[config.mk]
export PLATFORM = asap7
export DESIGN_NAME = brick_redraw_engine
export DESIGN_NICKNAME = d
export VERILOG_FILES = /design/src/rtl/brick_redraw_engine.sv
export SDC_FILE = /design/constraint.sdc
export NUM_CORES = 1
export LEC_CHECK = 0
export BUFFER_PORTS_ARGS = -buffer_cell BUFx4_ASAP7_75t_R
export CORE_ASPECT_RATIO = 0.6
export CORE_MARGIN = 2
export CORE_UTILIZATION = 60
export CORNER = WC
export CTS_BUF_LIST = BUFx16f_ASAP7_75t_R
export DETAILED_ROUTE_END_ITERATION = 16
export PLACE_DENSITY = 0.93
export SYNTH_ARGS = -nofsm -noshare
export SYNTH_HDL_FRONTEND = slang
export SYNTH_SLANG_ARGS = --single-unit
[constraint.sdc]
# times in ps, capacitances in fF
create_clock -name clk -period 580 [get_ports clk]
set_input_delay 0 -clock clk [delete_from_list [all_inputs] [get_ports clk]]
set_output_delay 0 -clock clk [all_outputs]
set_load 0.5 [all_outputs]
[src/rtl/brick_redraw_engine.sv]
// -----------------------------------------------------------------------------
// brick_redraw_engine
//
// Collects brick-collision updates from NCH sources, queues them in a small
// FIFO and rasterises each queued brick as a BRICK_W x BRICK_H rectangle on the
// VGA pixel-write port, with a colour derived from the brick's new health.
//
// Ports
//   clk          system clock
//   reset        synchronous, active-high reset
//   col_valid    per-channel request valid
//   col_x        per-channel brick top-left x, channel i at [10i+9:10i]
//   col_y        per-channel brick top-left y, same packing
//   col_health   per-channel new health, channel i at [2i+1:2i]
//   col_ready    one-hot grant (combinational), transfer on valid & ready
//   writeEn      pixel write strobe (high for every DRAW cycle)
//   x_out,y_out  pixel coordinate (wraps modulo 1024, no clipping)
//   color        pixel colour, latched per brick
//   busy         engine is not idle
//   brick_done   one-cycle pulse in the cycle after a brick's last pixel
//   fifo_count   current FIFO occupancy
// -----------------------------------------------------------------------------
module brick_redraw_engine #(
    parameter int NCH        = 2,
    parameter int DEPTH      = 4,
    parameter int BRICK_W    = 32,
    parameter int BRICK_H    = 8,
    parameter int GAP_CYCLES = 2
) (
    input  logic                     clk,
    input  logic                     reset,
    input  logic [NCH-1:0]           col_valid,
    input  logic [10*NCH-1:0]        col_x,
    input  logic [10*NCH-1:0]        col_y,
    input  logic [2*NCH-1:0]         col_health,
    output logic [NCH-1:0]           col_ready,
    output logic                     writeEn,
    output logic [9:0]               x_out,
    output logic [9:0]               y_out,
    output logic [2:0]               color,
    output logic                     busy,
    output logic                     brick_done,
    output logic [$clog2(DEPTH):0]   fifo_count
);

    localparam int AW  = $clog2(DEPTH);
    localparam int IW  = (NCH > 1)        ? $clog2(NCH)        : 1;
    localparam int CXW = (BRICK_W > 1)    ? $clog2(BRICK_W)    : 1;
    localparam int CYW = (BRICK_H > 1)    ? $clog2(BRICK_H)    : 1;
    localparam int GW  = (GAP_CYCLES > 1) ? $clog2(GAP_CYCLES) : 1;

    localparam logic [CXW-1:0] CX_LAST  = CXW'(BRICK_W - 1);
    localparam logic [CYW-1:0] CY_LAST  = CYW'(BRICK_H - 1);
    localparam logic [GW-1:0]  GAP_LAST = GW'((GAP_CYCLES > 0) ? GAP_CYCLES - 1 : 0);

    typedef enum logic [1:0] {IDLE, LOAD, DRAW, GAP} state_t;

    typedef struct packed {
        logic [9:0] x;
        logic [9:0] y;
        logic [1:0] health;
    } entry_t;

    // Health to colour: 0 erases the brick, 1..3 are the damage shades.
    function automatic logic [2:0] colour_of(input logic [1:0] health);
        case (health)
            2'd0:    colour_of = 3'b000;
            2'd1:    colour_of = 3'b111;
            2'd2:    colour_of = 3'b101;
            default: colour_of = 3'b011;
        endcase
    endfunction

    state_t           state_q, state_d;
    logic [AW:0]      count_q;
    logic [AW-1:0]    wr_ptr, rd_ptr;
    logic [IW-1:0]    rr_q, grant_idx;
    logic             full, push, pop;
    entry_t           in_entry, head_q;
    entry_t           mem [DEPTH];

    logic [9:0]       x0;
    logic [CXW-1:0]   cx_q;
    logic [CYW-1:0]   cy_q;
    logic [GW-1:0]    gap_q;
    logic             last_px, gap_last;

    // ------------------------------------------------------------------
    // Round-robin arbiter. Full comes from the registered count, so a pop
    // in the same cycle never opens a slot early.
    // ------------------------------------------------------------------
    assign full = (count_q == (AW+1)'(DEPTH));

    // NOTE: every output of this block gets a default before any branch, so
    // no path leaves a value unassigned and no latch is inferred.
    always_comb begin
        col_ready = '0;
        grant_idx = '0;
        push      = 1'b0;
        if (!reset && !full) begin
            // Walk from the farthest candidate to the nearest so the nearest
            // valid channel at or after rr_q is the last (winning) write.
            for (int k = NCH - 1; k >= 0; k--) begin
                if (col_valid[(int'(rr_q) + k) % NCH]) begin
                    grant_idx = IW'((int'(rr_q) + k) % NCH);
                    push      = 1'b1;
                end
            end
            if (push) col_ready = NCH'(1) << grant_idx;
        end
    end

    assign in_entry = {col_x[10*int'(grant_idx) +: 10],
                       col_y[10*int'(grant_idx) +: 10],
                       col_health[2*int'(grant_idx) +: 2]};

    // ------------------------------------------------------------------
    // Request FIFO
    // ------------------------------------------------------------------
    assign pop = (state_q == IDLE) && (count_q != '0);

    // NOTE: the storage array and the popped-entry register carry no reset;
    // validity is tracked entirely by the pointers and count, which do reset.
    always_ff @(posedge clk) begin
        if (push) mem[wr_ptr] <= in_entry;
        if (pop)  head_q      <= mem[rd_ptr];
    end

    // NOTE: state registers use non-blocking assignments so every flop
    // samples pre-edge values regardless of statement order.
    always_ff @(posedge clk) begin
        if (reset) begin
            wr_ptr  <= '0;
            rd_ptr  <= '0;
            count_q <= '0;
            rr_q    <= '0;
        end else begin
            if (push) begin
                wr_ptr <= wr_ptr + 1'b1;
                rr_q   <= (grant_idx == IW'(NCH - 1)) ? '0 : grant_idx + 1'b1;
            end
            if (pop) rd_ptr <= rd_ptr + 1'b1;
            case ({push, pop})
                2'b10:   count_q <= count_q + 1'b1;
                2'b01:   count_q <= count_q - 1'b1;
                default: count_q <= count_q;
            endcase
        end
    end

    // ------------------------------------------------------------------
    // Draw FSM
    // ------------------------------------------------------------------
    assign last_px  = (cx_q == CX_LAST) && (cy_q == CY_LAST);
    assign gap_last = (gap_q == GAP_LAST);

    always_ff @(posedge clk) begin
        if (reset) state_q <= IDLE;
        else       state_q <= state_d;
    end

    always_comb begin
        state_d = state_q;
        case (state_q)
            IDLE:    if (count_q != '0) state_d = LOAD;
            LOAD:    state_d = DRAW;
            DRAW:    if (last_px) state_d = (GAP_CYCLES > 0) ? GAP : IDLE;
            GAP:     if (gap_last) state_d = IDLE;
            default: state_d = IDLE;
        endcase
    end

    // Pixel coordinates are registered one step ahead: LOAD presents the
    // first pixel, each DRAW edge presents the next one, and after the last
    // pixel nothing changes so the outputs hold outside DRAW.
    always_ff @(posedge clk) begin
        if (reset) begin
            x0         <= '0;
            cx_q       <= '0;
            cy_q       <= '0;
            gap_q      <= '0;
            x_out      <= '0;
            y_out      <= '0;
            color      <= '0;
            brick_done <= 1'b0;
        end else begin
            brick_done <= (state_q == DRAW) && last_px;
            case (state_q)
                LOAD: begin
                    x0    <= head_q.x;
                    color <= colour_of(head_q.health);
                    cx_q  <= '0;
                    cy_q  <= '0;
                    gap_q <= '0;
                    x_out <= head_q.x;
                    y_out <= head_q.y;
                end
                DRAW: begin
                    if (!last_px) begin
                        if (cx_q == CX_LAST) begin
                            cx_q  <= '0;
                            cy_q  <= cy_q + 1'b1;
                            x_out <= x0;
                            y_out <= y_out + 1'b1;
                        end else begin
                            cx_q  <= cx_q + 1'b1;
                            x_out <= x_out + 1'b1;
                        end
                    end
                end
                GAP:     gap_q <= gap_q + 1'b1;
                default: ;
            endcase
        end
    end

    assign writeEn    = (state_q == DRAW);
    assign busy       = (state_q != IDLE);
    assign fifo_count = count_q;

endmodule

==> qor.yml, run 1 <==
floorplanning:
  die_area_um2: 324
  fp-row-count: 39
  die_x_um: 22.0
  initial_core_util_pct: 61.6
  io_pins: 79
  die_h_um: 14.8
  core_um2: 188
route:
  route.m3.wl_mm: 1.13
  vias_per_cell: 7.87
  dr_wl_m4_um: 313
  num_vias: 8243
  topRoutingLayerUsed: "M5"
  drtPass1Iterations: 4
  drc_errors: 0
  ant_nets: 0
  totalWireLength_mm: 2.42
  wl_m2_um: 900
  wl_per_cell_um: 2.31
  drtIter0Drc: 217
power_and_ir_drop:
  ir_drop_mv: 4.94
  leakagePower_nw: 1630
  cellPowerDensity_nw_per_um2: 9780
  power_mw: 1.28
placement:
  hpwlAfterDp_mm: 1.61
  dpl-instance-area_um2: 122
  detailedPlace.worstSlack_ps: 82.1
  port_buffers: 78
  gp_congestion: 0.567
finish:
  fin_area_um2: 131
  nets: 1005
  layout_common_cells: "DFFHQNx1, NAND2x1, OA21x2"
  area_growth_pct: 13.1
  post-route-util_pct: 69.7
  layout_commonest_cell: "DFFHQNx1"
  num_antenna_cells: 0
  drive_gt1_share_pct: 34.8
global_route:
  grt_pass1_vias: 7435
  grt_usage_pct: 9.03
  grt_pass1_wl_mm: 3.79
  grt.overflow.total: 0
  grt_max_degree: 56
sta:
  fmax_mhz: 1950
  relSlewSlack_pct: 29.1
  setup_ws_ps: 68.2
  fin_worst_skew_ps: 7.79
  drv_slew: 0
  worst_pin_slew_ps: 227
  min_period_over_period_pct: 88.2
  fin_crit_ps: 512
  rsz0062_at_grt: "no"
  setup_viol: 0
  tns_ps: 0
  hold_violations: 0
worst_setup_path:
  required_ps: 634
  start_kind: "flip-flop"
  worstSetupPathType: "reg2reg"
  cp-end-kind: "flip-flop"
  arrival_ps: 565
  crit_fanout: 17
clocking:
  htree_levels: 4
  root_buffer: "BUFx16f"
  clkSinkCount: 163
  path_clk_slew_ps: 21
  cts_tree: "done"
  clkLatencyLatePin_ps: 84
  cts_resized: 0
  cts_buffer_depth: 2
  numCtsBuffers: 17
synth:
  async_flop_share_pct: 0
  synth_nets: 965
  syn_area_um2: 116
  synth_seq_area_share_pct: 41.0
  synth-warning-count: 1
  ys_ff_latch: 163
  syn-instance-count: 917
  synth.avg_cell_area_um2: 0.127
  synthDistinctLibCells: 32
  synth_flop_cell: "DFFHQNx1"
job:
  maxCapViolCount: 0
status:
  outcome: "finished clean"
worst_hold_path:
  min_path_type: "in2reg"
repair_timing:
item                                    CTS  global route
setup buffers                             0             0
endpoints found under the setup margin    0             0
endpoints found under the hold margin    10             0
hold buffers                              3             0
cell usage after synthesis (8+ instances only):
| master | number | area, um^2 |
|---|---|---|
| DFFHQNx1 | 163 | 47.5 |
| NAND2x1 | 123 | 10.8 |
| OA21x2 | 102 | 10.4 |
| INVx1 | 78 | 3.41 |
| BUFx2 | 75 | 5.47 |
| AO21x1 | 68 | 5.95 |
| AND2x2 | 46 | 4.02 |
| OR3x1 | 41 | 3.59 |
| OA211x2 | 35 | 4.08 |
| AND3x1 | 32 | 2.80 |
| AOI21x1 | 31 | 3.62 |
| NOR2x1 | 29 | 2.54 |
| OAI21x1 | 16 | 1.87 |
| AO221x1 | 12 | 1.75 |
| AO32x1 | 11 | 1.28 |
| OR2x2 | 8 | 0.700 |
registers in the layout (all words and copies together) (netlist names), 2 cells and up:
| register | flops |
|---|---|
| state_q | 2 |
| mem | 88 |
| fifo_count | 3 |
| rd_ptr | 2 |
| y_out | 10 |
| wr_ptr | 2 |
| cy_q | 3 |
| cx_q | 5 |
| x0 | 10 |
| color | 3 |
| x_out | 10 |
| head_q | 22 |
worst paths after layout:
kind | start | end | slack, ps | cells past startpoint
hold reg to reg | head_q[8] | head_q[8] | 84 | 1
setup reg to reg | state_q[0] | cx_q[4] | 68 | 5
setup / recovery | state_q[0] | cx_q[4] | 68 | 5
hold / removal | col_y[9] | mem[3][11] | 5 | 3
routing by layer:
layer | vias to the layer above | global-route usage (%)
M7 | - | 0
M6 | 0 | 0
M5 | 0 | 2.34
M4 | 80 | 2.92
M3 | 581 | 17.4
M2 | 4408 | 21.3
M1 | 3174 | -
area by class of cell:
class	instances	area [um^2]
clock buffer	19	6.09
fill	850	56.9
timing repair buffer	105	10.4
sequential	163	47.5
inverter	79	3.48
multi-input combinational	591	58.6
tap	78	2.27
clock inverter	13	2.90
stage by stage:
stage	hold WS [ps]	instances
after global placement	52.5	1013
after floorplan	54.1	917
final	5.20	1048
after global routing	4.97	1048
after CTS	2.88	1048
after detailed placement	53.2	1013
kinds of logic (layout without fill, tap and decap cells):
family	after synthesis	count (layout)	synth area share [%]
AND/OR/NAND/NOR	294	294	22.5
buffers and inverters	163	216	8.53
AO/OA/AOI/OAI	291	291	27.2
XOR/XNOR	6	6	0.829
flip-flops	163	163	41.0
power breakdown:
part           total [mW]  switching [mW]  internal (mW)
clock network       0.319           0.130          0.189
logic               0.453           0.199          0.253
registers           0.512          0.0791          0.432
total                1.28           0.408          0.874
critical path, cell delays in order, from the launching register on:
cell and delay, ps:
DFFHQNx1 129, INVx1 84, AND2x2 91, NOR2x1 92
OR3x1 61, AOI211x1 22
(Power assumes the default switching activity.)
==> run 2, diff against run 1 <==
clock period = 570 ps   (was 580 ps; I/O delays follow)
==> run 2 against run 1 <==
Net effect: setup slack worse by 7.4 ps; register-to-register slack improved by 4 ps; die area stayed put; count of clock-buffer cells in the layout did not move; final cell count stayed put; combinational power is essentially flat; sequential share of layout area up 0.59 points.
==> qor.yml, run 2 (synthesis results as in run 1) <==
status:
  outcome: "finished clean"  # unchanged
worst_setup_path:
  r2r-start: "state_q[1]"  # was state_q[0]
  required_ps: 570  # was 634 ps
  crit_slowest_cell: "DFFHQNx1"  # unchanged
  worstReg2RegEnd: "y_out[9]"  # was cx_q[4]
  worstSetupPathType: "reg2out"  # was reg2reg
  crit_fanout: 15  # was 17
  cp-end-kind: "primary output"  # was flip-flop
  rr_worst_depth: 7  # was 5
  arrival_ps: 509  # was 565 ps
  path_cells: "INVx1 > NAND2x1 > INVx1 > BUFx5 > BUFx4"  # was INVx1 > AND2x2 > NOR2x1 > OR3x1 > AOI211x1
  crit_family: "buffers and inverters"  # was simple AND/OR/NAND/NOR gates
  r2r_slack_ps: 73  # was 68 ps
  path_common_cell: "INVx1"
  cp_num_buf_inv: 4  # was 1
  start_kind: "flip-flop"  # unchanged
  slowest_delay_ps: 125  # was 129 ps
finish:
  drive_gt1_share_pct: 34.7  # was 34.8%
  final_cells: 1048  # unchanged
  nets: 1005  # unchanged
  max_flop_register: "mem"  # unchanged
  fillCellCount: 860  # was 850
  num_antenna_cells: 0  # unchanged
  largest_reg_flops: 88  # unchanged
  fin_area_um2: 129  # was 131 um^2
  reg_top3: "mem x88, head_q x22"  # unchanged
  layout_commonest_cell: "DFFHQNx1"  # unchanged
  area_growth_pct: 11.3  # was 13.1%
  layout_common_cells: "DFFHQNx1, NAND2x1, OA21x2"  # unchanged
global_route:
  grt_pass1_wl_mm: 3.73  # was 3.79 mm
  grt.overflow.total: 0  # unchanged
  grt_max_degree: 45  # was 56
  grt_pass1_vias: 7442  # was 7,435
  grt_usage_pct: 8.83  # was 9.03%
route:
  ant_nets: 0  # unchanged
  num_vias: 8085  # was 8,243
  drtPass1Iterations: 4  # unchanged
  drc_errors: 0  # unchanged
  vias_per_cell: 7.71  # was 7.87
  drtIter0Drc: 253  # was 217
  totalWireLength_mm: 2.35  # was 2.42 mm
  wl_per_cell_um: 2.24  # was 2.31 um
power_and_ir_drop:
  power_switching_uw: 392  # was 408 uW
  ir_drop_mv: 4.41  # was 4.94 mV
  share_comb_of_total_power_pct: 35.7  # was 35.3%
  cellPowerDensity_nw_per_um2: 9870  # was 9780 nW/um^2
  power_frac_seq_pct: 41.3  # was 39.9%
  leakagePower_nw: 1600  # was 1630 nW
  p_sw_share_pct: 30.8  # was 31.8%
  p_int_uw: 881  # was 874 uW
  p_clk_share_pct: 23.0  # was 24.8%
placement:
  dpl-instance-area_um2: 122  # about the same
  gp_congestion: 0.546  # was 0.567
  hpwlAfterDp_mm: 1.63  # was 1.61 mm
  placed_cells: 1013  # unchanged
  port_buffers: 78  # unchanged
  detailedPlace.worstSlack_ps: 79.9  # was 82.1 ps
floorplanning:
  initial_core_util_pct: 61.6  # unchanged
  die_h_um: 14.8  # unchanged
  fp-row-count: 39  # unchanged
  io_pins: 79  # unchanged
  core_um2: 188  # unchanged
  die_x_um: 22.0  # unchanged
  die_area_um2: 324  # unchanged
sta:
  drv_slew: 0  # unchanged
  setup_ws_ps: 60.8  # was 68.2 ps
  min_period_over_period_pct: 89.3
  rsz0062_at_grt: "no"  # unchanged
  relSlewSlack_pct: 33.8  # was 29.1%
  hold_slack_ps: 8.82  # was 5.20 ps
  tns_ps: 0  # unchanged
  fin_crit_ps: 509
  worst_pin_slew_ps: 212  # was 227 ps
  setup_viol: 0  # unchanged
  fin_worst_skew_ps: 7.49  # was 7.79 ps
  hold_violations: 0  # unchanged
  fmax_mhz: 1960
worst_hold_path:
  worstHoldEndpoint: "mem[3][16]"  # was mem[3][11]
  min_delay_path_depth: 3  # unchanged
  hold_path.startpoint: "col_x[4]"  # was col_y[9]
  min_path_type: "in2reg"  # unchanged
job:
  maxCapViolCount: 0  # unchanged
clocking:
  htree_levels: 4  # unchanged
  clkLatencyLatePin_ps: 83  # was 84 ps
  cts_buffer_depth: 2  # unchanged
  path_clk_slew_ps: 17  # was 21 ps
  root_buffer: "BUFx16f"  # unchanged
  clkSinkCount: 163  # unchanged
  numCtsBuffers: 17  # unchanged
  cts_tree: "done"  # unchanged
## run 2: power groups by stage
stage          logic, mW  clock network (mW)  registers (mW)
2_1_floorplan      0.406                   0           0.512
3_3_place_gp       0.445                   0           0.530
3_5_place_dp       0.451                   0           0.531
4_1_cts            0.455               0.292           0.525
5_1_grt            0.479               0.302           0.531
6_report           0.456               0.293           0.526
## run 2: what timing repair did
item / in CTS / in global routing
gates resized for setup: 0 / 0
hold buffers: 3 / 0
setup buffers: 0 / 0
endpoints found under the hold margin: 10 / 0
## run 2: final cells by class
type	instances	area, um^2	share of cell area (%)
flip-flops and latches	163	47.5	36.8
clock buffers	19	6.09	4.72
repair buffers	105	10.4	8.05
well taps	78	2.27	1.76
clock inverters	13	0.787	0.610
multi-input cells	591	58.6	45.4
inverters	79	3.48	2.70
## run 2: per-stage QoR
| step | power (mW) | util, % |
|---|---|---|
| after floorplan | 0.917 | - |
| after detailed placement | 0.982 | 64.9 |
| after global placement | 0.975 | 64.9 |
| final | 1.28 | 68.6 |
| after CTS | 1.27 | 68.6 |
| after global routing | 1.31 | 68.6 |
## run 2: worst max-delay path by stage
stage / slack (ps) / to / startpoint / cells after the start
floorplan: 107 / x_out[9] / x_out[1] / 6
global placement: 90 / y_out[9] / state_q[1] / 7
detailed placement: 80 / y_out[9] / state_q[1] / 7
CTS: 69 / writeEn / state_q[1] / 5
global route: 36 / writeEn / state_q[1] / 5
finish: 61 / writeEn / state_q[1] / 5
## run 2: routing by layer
| metal | track usage (%) | routed length, um |
|---|---|---|
| M7 | 0 | 0 |
| M6 | 0 | 0 |
| M5 | 2.40 | 80 |
| M4 | 2.82 | 290 |
| M3 | 16.9 | 1080 |
| M2 | 20.9 | 897 |
## run 2: worst reg2reg max path, stage delays in order, from the launching register on
cell,delay (ps)
DFFHQNx1,129
INVx1,75
NAND2x1,38
INVx1,56
BUFx5,73
OA22x2,51
OAI22x1,19
AND2x2,35
==> run 3, diff against run 2 <==
RECOVER_POWER = 50   (was default)
==> run 3 against run 2 <==
Net effect: power shrank 0.19%; via count grew 0.14%; die area is the same; clock skew shrank 0.067 ps; highest routed layer unchanged.
==> qor.yml, run 3 (synthesis results as in run 1) <==
worst_setup_path:
  worstSetupPathType: "reg2reg"  # was reg2out
  crit_fanout: 44  # was 15
  arrival_ps: 590  # was 509 ps
  cp-end-kind: "flip-flop"  # was primary output
  rr_worst_depth: 6  # was 7
  start_kind: "flip-flop"  # unchanged
  required_ps: 628  # was 570 ps
power_and_ir_drop:
  power_mw: 1.27  # was 1.28 mW
  leakagePower_nw: 1600  # about the same
  ir_drop_mv: 4.43  # was 4.41 mV
  cellPowerDensity_nw_per_um2: 9870  # about the same
job:
  maxCapViolCount: 0  # unchanged
route:
  num_vias: 8096  # was 8,085
  totalWireLength_mm: 2.34  # was 2.35 mm
  drtIter0Drc: 264  # was 253
  wl_per_cell_um: 2.24  # about the same
  ant_nets: 0  # unchanged
  vias_per_cell: 7.73  # was 7.71
  drtPass1Iterations: 4  # unchanged
  drc_errors: 0  # unchanged
status:
  outcome: "finished clean"  # unchanged
sta:
  tns_ps: 0  # unchanged
  min_period_over_period_pct: 93.3  # was 89.3%
  drv_slew: 0  # unchanged
  hold_violations: 0  # unchanged
  rsz0062_at_grt: "no"  # unchanged
  hold_slack_ps: 8.62  # was 8.82 ps
  relSlewSlack_pct: 1.39  # was 33.8%
  fin_crit_ps: 532  # was 509 ps
  fmax_mhz: 1880  # was 1960 MHz
  setup_viol: 0  # unchanged
  worst_pin_slew_ps: 316  # was 212 ps
  fin_worst_skew_ps: 7.42  # was 7.49 ps
worst_hold_path:
  min_path_type: "in2reg"  # unchanged
  min_delay_path_depth: 3  # unchanged
floorplanning:
  die_x_um: 22.0  # unchanged
  die_area_um2: 324  # unchanged
  initial_core_util_pct: 61.6  # unchanged
  io_pins: 79  # unchanged
  core_um2: 188  # unchanged
  fp-row-count: 39  # unchanged
  die_h_um: 14.8  # unchanged
clocking:
  clkSinkCount: 163  # unchanged
  path_clk_slew_ps: 17  # about the same
  numCtsBuffers: 17  # unchanged
  htree_levels: 4  # unchanged
  root_buffer: "BUFx16f"  # unchanged
  postCtsSetupRepairBufs: 0  # unchanged
  cts_buffer_depth: 2  # unchanged
  clkLatencyLatePin_ps: 83  # about the same
  cts_tree: "done"  # unchanged
global_route:
  grt_usage_pct: 8.83  # unchanged
  grt_max_degree: 45  # unchanged
  grt.overflow.total: 0  # unchanged
  grt_pass1_wl_mm: 3.73  # unchanged
  grt_pass1_vias: 7442  # unchanged
finish:
  largest_reg_flops: 88  # unchanged
  num_antenna_cells: 0  # unchanged
  fillCellCount: 866  # was 860
  max_flop_register: "mem"  # unchanged
  drive_gt1_share_pct: 34.6  # was 34.7%
  nets: 1005  # unchanged
  reg_top3: "mem x88, head_q x22"  # unchanged
  area_growth_pct: 11.2  # was 11.3%
  layout_commonest_cell: "DFFHQNx1"  # unchanged
  layout_common_cells: "DFFHQNx1, NAND2x1, OA21x2"  # unchanged
  post-route-util_pct: 68.5  # was 68.6%
placement:
  hpwlAfterDp_mm: 1.63  # unchanged
  port_buffers: 78  # unchanged
  gp_congestion: 0.546  # unchanged
-- run 3: cell count changes in the layout (fill, tap and decap cells not counted) --
cell    previous run  this run
INVx1             78        79
BUFx3              5         3
BUFx2             15        19
BUFx5              4         3
INVx2             11        10
BUFx6f             3         2
-- run 3: metrics by stage --
step	worst slack, ps	cells	cell area (um^2)
after floorplan	107	917	116
after global placement	90.5	1013	122
after detailed placement	79.9	1013	122
after CTS	69.5	1048	129
after global routing	21.5	1048	129
final	38.1	1048	129
-- run 3: repair_timing --
action	in CTS	in global routing
hold buffers	3	0
resized for setup	0	0
endpoints found under the hold margin	10	0
-- run 3: path summary, 6_finish.rpt --
path	from	to	slack, ps
hold reg to reg	color[0]	color[0]	85
setup reg to reg	fifo_count[0]	mem[1][17]	38
setup / recovery	fifo_count[0]	mem[1][17]	38
hold / removal	col_x[4]	mem[3][16]	9
-- run 3: final cells by class --
type	count	area, um^2	area share [%]
repair buffers	105	10.2	7.95
flip-flops and latches	163	47.5	36.9
multi-input cells	591	58.6	45.4
well taps	78	2.27	1.76
inverters	79	3.47	2.69
clock buffers	19	6.09	4.72
clock inverters	13	0.787	0.610
-- run 3: per-layer routing --
| metal | track usage [%] | up-vias | wire length (um) |
|---|---|---|---|
| M5 | 2.40 | 0 | 77 |
| M7 | 0 | - | 0 |
| M6 | 0 | 0 | 0 |
| M4 | 2.82 | 83 | 293 |
| M1 | - | 3174 | - |
| M3 | 16.9 | 544 | 1080 |
| M2 | 20.9 | 4295 | 896 |
-- run 3: critical path, cell delays in order, from the launching register on --
cell and delay, ps:
DFFHQNx1 102, AND2x2 55, AO221x1 69, OR3x1 53, BUFx2 118, NAND2x1 46, OA21x2 41
-- run 3: power by group --
group          internal [mW]  leakage, nW  switching, mW  total (mW)
Clock                  0.182          144          0.111       0.293
Sequential             0.441          497         0.0847       0.526
Combinational          0.256          958          0.196       0.453
